===== config.mk =====
export PLATFORM = asap7
export DESIGN_NAME = efuse_pgm_verify_ctrl
export DESIGN_NICKNAME = d
export VERILOG_FILES = /design/src/rtl/efuse_pkg.sv /design/src/rtl/efuse_bit_seq.sv /design/src/rtl/efuse_pgm_verify_ctrl.sv
export SDC_FILE = /design/constraint.sdc
export NUM_CORES = 1
export LEC_CHECK = 0
export BUFFER_PORTS_ARGS = -buffer_cell BUFx2_ASAP7_75t_R
export CORE_MARGIN = 1
export CORE_UTILIZATION = 58
export CORNER = BC
export DETAILED_ROUTE_END_ITERATION = 6
export HOLD_SLACK_MARGIN = 2.0
export PLACE_DENSITY_LB_ADDON = 0.25
export SLEW_MARGIN = 20
export SYNTH_ARGS = -nofsm -noshare
export SYNTH_HDL_FRONTEND = slang
export SYNTH_SLANG_ARGS = --single-unit

===== constraint.sdc =====
# times in ps, capacitances in fF
create_clock -name clk_div2 -period 500 [get_ports clk_div2]
set_input_delay 75 -clock clk_div2 [delete_from_list [all_inputs] [get_ports clk_div2]]
set_output_delay 75 -clock clk_div2 [all_outputs]
set_load 1 [all_outputs]

===== src/rtl/efuse_pkg.sv =====
// Shared definitions for the efuse program/verify controller.
package efuse_pkg;

  typedef enum logic [1:0] {
    IDLE,
    READ,
    PGM,
    VFY
  } state_t;

  localparam int M_DEF     = 32;
  localparam int WORDS_DEF = 4;
  localparam int T_PGM_DEF = 20;
  localparam int T_RD_DEF  = 5;

endpackage


===== src/rtl/efuse_bit_seq.sv =====
// Bit index and per-bit slot timer shared by the READ, PGM and VFY phases.
module efuse_bit_seq #(
  parameter  int M     = 32,
  parameter  int T_PGM = 20,
  parameter  int T_RD  = 5,
  localparam int IW    = $clog2(M)
) (
  input  logic          clk,
  input  logic          rst,
  input  logic          run,
  input  logic          pgm,
  input  logic          cur_bit,
  output logic [IW-1:0] idx,
  output logic [M-1:0]  we,
  output logic          strobe,
  output logic          capture,
  output logic          word_end
);

  localparam int SLOT_MAX = (T_PGM + 2 > T_RD) ? T_PGM + 2 : T_RD;
  localparam int CW       = $clog2(SLOT_MAX);

  logic [CW-1:0] cnt;
  logic [CW-1:0] last;
  logic          slot_end;
  logic          bit_on;

  always_comb begin
    last     = pgm ? (cur_bit ? CW'(T_PGM + 1) : '0) : CW'(T_RD - 1);
    slot_end = run && (cnt == last);
    word_end = slot_end && (idx == IW'(M - 1));
    bit_on   = 1'b0;
    strobe   = 1'b0;
    capture  = 1'b0;
    if (run) begin
      if (pgm) begin
        // a zero bit occupies a single quiet cycle; a one bit selects, strobes, then rests
        bit_on = cur_bit && (cnt <= CW'(T_PGM));
        strobe = cur_bit && (cnt != '0) && (cnt <= CW'(T_PGM));
      end else begin
        bit_on  = cnt <= CW'(T_RD - 2);
        strobe  = (cnt == CW'(1)) || (cnt == CW'(2));
        capture = cnt == CW'(2);
      end
    end
    we = '0;
    if (bit_on) we[idx] = 1'b1;
  end

  always_ff @(posedge clk or posedge rst) begin
    if (rst) begin
      cnt <= '0;
      idx <= '0;
    end else if (!run) begin
      cnt <= '0;
      idx <= '0;
    end else if (slot_end) begin
      cnt <= '0;
      idx <= word_end ? '0 : idx + 1'b1;
    end else begin
      cnt <= cnt + 1'b1;
    end
  end

endmodule


===== src/rtl/efuse_pgm_verify_ctrl.sv =====
// Efuse word controller: read, program, and optional program-then-verify.
module efuse_pgm_verify_ctrl
  import efuse_pkg::*;
#(
  parameter  int M     = M_DEF,
  parameter  int WORDS = WORDS_DEF,
  parameter  int T_PGM = T_PGM_DEF,
  parameter  int T_RD  = T_RD_DEF,
  localparam int AW    = (WORDS > 1) ? $clog2(WORDS) : 1
) (
  input  logic             clk_div2,
  input  logic             rst,
  input  logic             rd,
  input  logic             wr,
  input  logic             vfy_en,
  input  logic [AW-1:0]    addr,
  input  logic [M-1:0]     data_in,
  input  logic             ack,
  input  logic             q,
  output logic             pgenb,
  output logic             nr,
  output logic             strobe,
  output logic [M-1:0]     we,
  output logic [WORDS-1:0] sel,
  output logic [M-1:0]     data_out,
  output logic             busy,
  output logic             rd_done,
  output logic             wr_done,
  output logic             vfy_err
);

  localparam int IW = $clog2(M);

  state_t          state;
  logic [M-1:0]    data_lat;
  logic [M-1:0]    rbuf;
  logic            vfy_lat;
  logic [IW-1:0]   idx;
  logic            capture;
  logic            word_end;

  efuse_bit_seq #(
    .M    (M),
    .T_PGM(T_PGM),
    .T_RD (T_RD)
  ) u_seq (
    .clk     (clk_div2),
    .rst     (rst),
    .run     (state != IDLE),
    .pgm     (state == PGM),
    .cur_bit (data_lat[idx]),
    .idx     (idx),
    .we      (we),
    .strobe  (strobe),
    .capture (capture),
    .word_end(word_end)
  );

  // Later assignments in this block override the ack clear, so a flag set wins.
  always_ff @(posedge clk_div2 or posedge rst) begin
    if (rst) begin
      state    <= IDLE;
      data_lat <= '0;
      rbuf     <= '0;
      vfy_lat  <= 1'b0;
      data_out <= '0;
      sel      <= '0;
      pgenb    <= 1'b1;
      nr       <= 1'b0;
      busy     <= 1'b0;
      rd_done  <= 1'b0;
      wr_done  <= 1'b0;
      vfy_err  <= 1'b0;
    end else begin
      if (ack) begin
        rd_done <= 1'b0;
        wr_done <= 1'b0;
        vfy_err <= 1'b0;
      end
      unique case (state)
        IDLE: begin
          if (rd || wr) begin
            rd_done  <= 1'b0;
            wr_done  <= 1'b0;
            vfy_err  <= 1'b0;
            data_lat <= data_in;
            vfy_lat  <= vfy_en && !rd;
            rbuf     <= '0;
            if (32'(addr) >= 32'(WORDS)) begin
              rd_done <= rd;
              wr_done <= !rd;
              vfy_err <= 1'b1;
            end else begin
              state <= rd ? READ : PGM;
              pgenb <= rd;
              nr    <= rd;
              busy  <= 1'b1;
              sel   <= WORDS'(1) << addr;
            end
          end
        end
        PGM: begin
          if (word_end) begin
            if (vfy_lat) begin
              state <= VFY;
              pgenb <= 1'b1;
              nr    <= 1'b1;
            end else begin
              state   <= IDLE;
              pgenb   <= 1'b1;
              nr      <= 1'b0;
              busy    <= 1'b0;
              sel     <= '0;
              wr_done <= 1'b1;
            end
          end
        end
        READ, VFY: begin
          if (capture) rbuf[idx] <= q;
          if (word_end) begin
            data_out <= rbuf;
            state    <= IDLE;
            nr       <= 1'b0;
            busy     <= 1'b0;
            sel      <= '0;
            if (state == READ) begin
              rd_done <= 1'b1;
            end else begin
              wr_done <= 1'b1;
              vfy_err <= |(data_lat & ~rbuf);
            end
          end
        end
        default: state <= IDLE;
      endcase
    end
  end

endmodule


==> metrics.md, run 1 <==
| Metric | Value |
|---|---|
| Status | completed |
| # diodes | 0 |
| TritonCTS clock tree | done |
| WP data arrival | 405 ps |
| Critical Path End | we[15] |
| Final setup violation count | 0 |
| Worst-path clk slew | 12 ps |
| R2r setup slk | 118 ps |
| Filler instances | 892 |
| Routed M2 length | 737 um |
| Final worst slack | 20.5 ps |
| Asr flop ratio synth | 100% |
| RR Startpoint | u_seq.idx[4] |
| DIE AREA | 226 um^2 |
| Detail Route Antenna Nets | 0 |
| Io pins | 116 |
| Worst skew pair latency | 64 ps |
| Post-Route WL | 2190 um |
| Leak Pwr | 0.0579 uW |
| Routed via count | 7601 |
| Core ar. | 164 um^2 |
| Starting Density | 59.9% |
| FF+latch count, synth | 118 |
| Most frequent cells in the layout | DFFASRHQNx1, TIEHIx1, BUFx2 |
| DRC | 0 |
| Logic pwr share | 38.4% |
| Vias in the first global route | 6785 |
| RSZ-0062 raised after global routing | false |
| Slew @ Worst Pin | 152 ps |
| Root Buffer | BUFx4 |
| Largest net degree at the start of global routing | 57 |
| Seq pwr share | 30.8% |
| Psw | 543 uW |
| Post-DP HPWL | 1590 um |
| H-tree depth | 4 |
| Fin. max-slew vios | 0 |
| Cell accounting for the most synthesized area | DFFASRHQNx1 |
| Final Hold Fails | 0 |
| Routed WL per cell | 2.13 um |
| Total Nets Final | 963 |
| CTS Buffer Depth | 2 |
| Period utilisation layout | 95.9% |
| Worst hold path class | in2reg |
| Cell Pwr Density | 12600 nW/um^2 |
| Power share of the clock group | 30.8% |
| FP Rows | 47 |
| Main flop type after synthesis | DFFASRHQNx1 |
| Slew HR | 52.6% |
| Post-CTS Resized | 0 |
| Area grow syn2layout | 17.8% |
| Worst slack at placement | 95.0 ps |
| Total CTS buffers | 17 |
| Post-synthesis sequential area ratio | 45.4% |
| Yosys cell types | 34 |
| Yosys top cell area share | 45.4% |
| Cts hold-fix bufs | 0 |
| Synth top area cells | DFFASRHQNx1, AO21x1, AND3x1 |
| Max Freq | 2.09 GHz |
| Reg2reg path depth | 10 |
| First-pass DRT Iterations | 4 |
| GRT Total Usage | 12.1% |
| CP endpoint kind | output pin |
| Worst Setup Start Kind | register |
| Yosys warnings | 1 |
| Area of the multi-input gates | 43.4 um^2 |
| Req. time, crit path | 425 ps |
| DIE HEIGHT | 15.0 um |
| # clock sinks | 118 |
| Setup bufs post-CTS | 0 |
| Congestion Overflow GR | 0 |
| Final Wtd Congestion | 0.618 |
| Max Cap Viol | 0 |
| Share of layout cells above drive strength 1 | 25.0% |
| Die Wd | 15.0 um |
| Worst ir drop on vdd | 0.00419 V |
| M4 wire len | 325 um |
| Fin crit period | 480 ps |
| Drt initial violations | 213 |
| Max Fanout on Critical Path | 32 |
| Post-synthesis average cell area | 0.136 um^2 |
| IO Port Bufs | 115 |
| Final Skew | 6.93 ps |
| CP Class | reg2out |
| M3 Wirelength | 1050 um |
| Mapped Area | 98.4 um^2 |
| Post-Route Setup TNS | 0 ps |
| Post-Synthesis Cells | 726 |
| Worst R2R End | u_seq.cnt[2] |
| FF/Latch Area | 44.7 um^2 |
| Cell internal pwr | 924 uW |
| First-pass GRT wire length | 3520 um |
| Via density | 7.39 |
| Sw frac | 37.0% |
| Worst Setup SP | u_seq.idx[4] |
-- power groups by stage --
| stage | Clock (uW) | Combinational (uW) | Sequential, uW |
|---|---|---|---|
| floorplan | 0 | 550 | 425 |
| global placement | 0 | 546 | 454 |
| detailed placement | 0 | 556 | 456 |
| CTS | 454 | 558 | 451 |
| global route | 467 | 585 | 457 |
| finish | 452 | 563 | 452 |
-- area by class of cell --
| class | count | share of cell area [%] |
|---|---|---|
| Clock buffer | 28 | 4.69 |
| Clock inverter | 4 | 0.251 |
| Inverter | 110 | 4.18 |
| Multi-Input combinational cell | 432 | 37.4 |
| Sequential cell | 118 | 38.6 |
| Tap cell | 94 | 2.36 |
| Tie cell | 118 | 4.45 |
| Timing Repair Buffer | 125 | 8.08 |
-- per-layer routing --
layer / GRT usage [%] / vias up / share of wire (%)
M1: - / 2770 / -
M2: 29.3 / 4040 / 34
M3: 22.7 / 705 / 48
M4: 4.18 / 86 / 15
M5: 3.73 / 0 / 3.8
M6: 0 / 0 / 0
M7: 0 / - / 0
-- synth_stat cells, types with 2 or more instances --
cell type    count
XNOR2x2          2
BUFx2           53
NOR2x1          16
AOI21x1         34
AO221x1          8
OR2x2            5
AO21x1          78
AND3x1          63
INVx1          108
OR4x1            4
INVx2            2
AO32x1          32
OR5x1            2
OAI21x1          8
BUFx3            7
AO22x1           2
BUFx6f           2
AND5x1           3
AND2x2          16
DFFASRHQNx1    118
OA211x2          6
OA21x2          40
BUFx12f          2
OAI22x1          8
NAND2x1         54
NAND3x2          2
AND4x1          36
XOR2x2           2
AOI211x1         2
OR3x1            7
-- worst min-delay path by stage --
stage               slack (ps)       start           to  depth (start not counted)
floorplan                   37      sel[0]       sel[0]                          1
global placement            38      sel[0]       sel[0]                          1
detailed placement          39        busy         busy                          1
CTS                         26  data_in[4]  data_lat[4]                          2
global route                22  data_in[4]  data_lat[4]                          2
finish                      25  data_in[2]  data_lat[2]                          2
-- sequential cells by signal (all words and copies together), names as in the netlist --
signal     count
busy           1
data_lat      32
data_out      32
pgenb          1
rbuf          32
rd_done        1
sel            4
state          2
u_seq.cnt      5
u_seq.idx      5
vfy_err        1
vfy_lat        1
wr_done        1
-- metrics by stage --
stage / total power [uW] / cells / hold slack, ps / instance area, um^2 / utilization (%)
6_report: 1470 / 1029 / 24.6 / 116 / 70.5
2_1_floorplan: 975 / 843 / 36.9 / 104 / -
5_1_grt: 1510 / 1029 / 21.9 / 116 / 70.5
4_1_cts: 1460 / 1029 / 25.6 / 116 / 70.5
3_3_place_gp: 1000 / 997 / 38.1 / 110 / 67.1
3_5_place_dp: 1010 / 997 / 38.6 / 110 / 67.1
-- worst max-delay path: stages, from the launching register on --
cell and delay [ps]:
DFFASRHQNx1 61, INVx2 16, AND3x1 41, OA211x2 42
AO21x1 15, OR5x1 36, OA21x2 21, AND2x2 16
OA21x2 42, AND2x2 28, BUFx2 14
-- logic make-up (layout without fill, tap and decap cells) --
group	Yosys count	count (layout)	share of synthesized area (%)
AO/OA/AOI/OAI	218	218	23.5
AND/OR/NAND/NOR	210	210	19.9
XOR/XNOR	4	4	0.652
flip-flops	118	118	45.4
buffers and inverters	175	267	10.4
other	1	118	0.0444
(Power assumes the default switching activity.)
==> inputs of run 2 (changes only) <==
==> constraint.sdc (replaced) <==
# times in ps, capacitances in fF
create_clock -name clk_div2 -period 520 [get_ports clk_div2]
set_input_delay 78 -clock clk_div2 [delete_from_list [all_inputs] [get_ports clk_div2]]
set_output_delay 78 -clock clk_div2 [all_outputs]
set_load 1 [all_outputs]
==> metrics.md, run 2 (synthesis results as in run 1) <==
| Metric | Value |
|---|---|
| Slew HR | 32.8% |
| Detail Route Antenna Nets | 0 |
| Filler instances | 892 |
| # diodes | 0 |
| Most frequent cells in the layout | BUFx2, DFFASRHQNx1, TIEHIx1 |
| Post-Route Setup TNS | 0 ps |
| Routed via count | 7708 |
| CP delay by family, top | compound AO/OA/AOI/OAI gates |
| Worst hold path class | in2reg |
| Post-Route WL | 2210 um |
| Req. time, crit path | 442 ps |
| Fin crit period | 485 ps |
| Leak Pwr | 0.0568 uW |
| Routed WL per cell | 2.15 um |
| Setup bufs post-CTS | 0 |
| Period utilisation layout | 93.3% |
| CTS Buffer Depth | 2 |
| CP endpoint kind | output pin |
| Worst-path clk slew | 10 ps |
| DIE HEIGHT | 15.0 um |
| WP data arrival | 407 ps |
| Final Hold Fails | 0 |
| Min-delay src | data_in[4] |
| Drt initial violations | 255 |
| Worst skew pair latency | 62 ps |
| Largest net degree at the start of global routing | 62 |
| Max Cap Viol | 0 |
| Final Wtd Congestion | 0.615 |
| GRT Total Usage | 12.0% |
| Final Skew | 3.51 ps |
| H-tree depth | 4 |
| Post-CTS Resized | 0 |
| Reg2reg path depth | 9 |
| Most common cell after layout, fill and taps aside | BUFx2 |
| Core ar. | 164 um^2 |
| WHS Endpoint | data_lat[4] |
| TritonCTS clock tree | done |
| Congestion Overflow GR | 0 |
| M4 wire len | 318 um |
| Root Buffer | BUFx4 |
| CP Cell Sequence | INVx2 -> AND3x1 -> OA211x2 -> AO21x1 -> OR5x1 -> OA21x2 -> AND2x2 -> OA21x2 -> AND2x2 -> BUFx2 |
| R2r setup slk | 97 ps |
| Cell Pwr Density | 11900 nW/um^2 |
| Routed M2 length | 722 um |
| Crit path max-delay cell type | DFFASRHQNx1 |
| Status | completed |
| Worst R2R End | data_out[12] |
| Regs by FF count | data_lat (32), data_out (32), rbuf (32) |
| Max Fanout on Critical Path | 32 |
| Slew @ Worst Pin | 215 ps |
| # clock sinks | 118 |
| Total Nets Final | 961 |
| Worst Setup Start Kind | register |
| M3 Wirelength | 1090 um |
| First-pass DRT Iterations | 4 |
| Vias in the first global route | 6900 |
| Via density | 7.51 |
| First-pass GRT wire length | 3510 um |
| Io pins | 116 |
| FP Rows | 47 |
| Fin. max-slew vios | 0 |
| Min-Delay Path Depth | 2 |
| Starting Density | 59.9% |
| Largest stage delay, worst path | 60 ps |
| Die Wd | 15.0 um |
| Area grow syn2layout | 16.9% |
| Final setup violation count | 0 |
| Share of layout cells above drive strength 1 | 24.9% |
| Total CTS buffers | 17 |
| Max Freq | 2.06 GHz |
| CP Class | reg2out |
| Post-DP HPWL | 1610 um |
| DRC | 0 |
| Worst ir drop on vdd | 0.00308 V |
| WP buf/inv | 2 |
| DIE AREA | 226 um^2 |
| RR Startpoint | u_seq.idx[4] |
| Cts hold-fix bufs | 0 |
| IO Port Bufs | 115 |
| Final design utilization | 70.0% |
| RSZ-0062 raised after global routing | false |
[run 2: cell count changes in the layout (fill, tap and decap cells not counted)]
cell    change
BUFx6f      -1
INVx4       +2
BUFx3       -1
BUFx12      -3
BUFx8       -2
BUFx2       +3
[run 2: final cells by class]
cell class,count,area [um^2],share of cell area (%)
multi-input cells,432,43.4,37.7
repair buffers,123,9.14,7.94
flip-flops and latches,118,44.7,38.9
clock buffers,26,4.61,4.00
tie cells,118,5.16,4.48
well taps,94,2.74,2.38
clock inverters,6,0.467,0.405
inverters,110,4.86,4.22
[run 2: power by group]
| part | total, uW | switching [uW] | internal [uW] |
|---|---|---|---|
| logic | 539 | 295 | 243 |
| registers | 440 | 87.4 | 352 |
| clock network | 391 | 144 | 247 |
| total | 1370 | 527 | 842 |
[run 2: per-layer routing]
| layer | track usage (%) | share of wire (%) | up-vias |
|---|---|---|---|
| M7 | 0 | 0 | - |
| M6 | 0 | 0 | 0 |
| M5 | 3.73 | 3.5 | 0 |
| M4 | 3.76 | 14 | 103 |
| M3 | 23.9 | 49 | 722 |
| M2 | 27.8 | 33 | 4117 |
| M1 | - | - | 2766 |
[run 2: worst max path at each step]
stage	startpoint	endpoint	slack (ps)	cells after the start
after floorplan	rst	pgenb	134	1
after global placement	u_seq.idx[4]	we[31]	116	10
after detailed placement	u_seq.idx[4]	we[15]	107	10
after CTS	u_seq.idx[4]	we[15]	41	10
after global routing	u_seq.idx[4]	we[31]	24	10
final	u_seq.idx[4]	we[15]	35	10
[run 2: worst register-to-register path: stages (launching register included)]
cell         delay [ps]
DFFASRHQNx1          60
INVx2                18
AND3x1               42
OA211x2              46
AO21x1               16
OR5x1                37
OA21x2               21
OA211x2              49
NAND3x2              72
AOI21x1              51
[run 2: per-stage QoR]
stage	setup slack (ps)	power, uW	hold WS, ps	instance area [um^2]	cells
CTS	41.2	1360	29.1	115	1027
detailed placement	107	974	38.8	110	995
finish	34.8	1370	30.9	115	1027
global placement	116	963	38.1	110	995
global route	24.3	1410	27.6	115	1027
floorplan	134	937	36.9	104	843
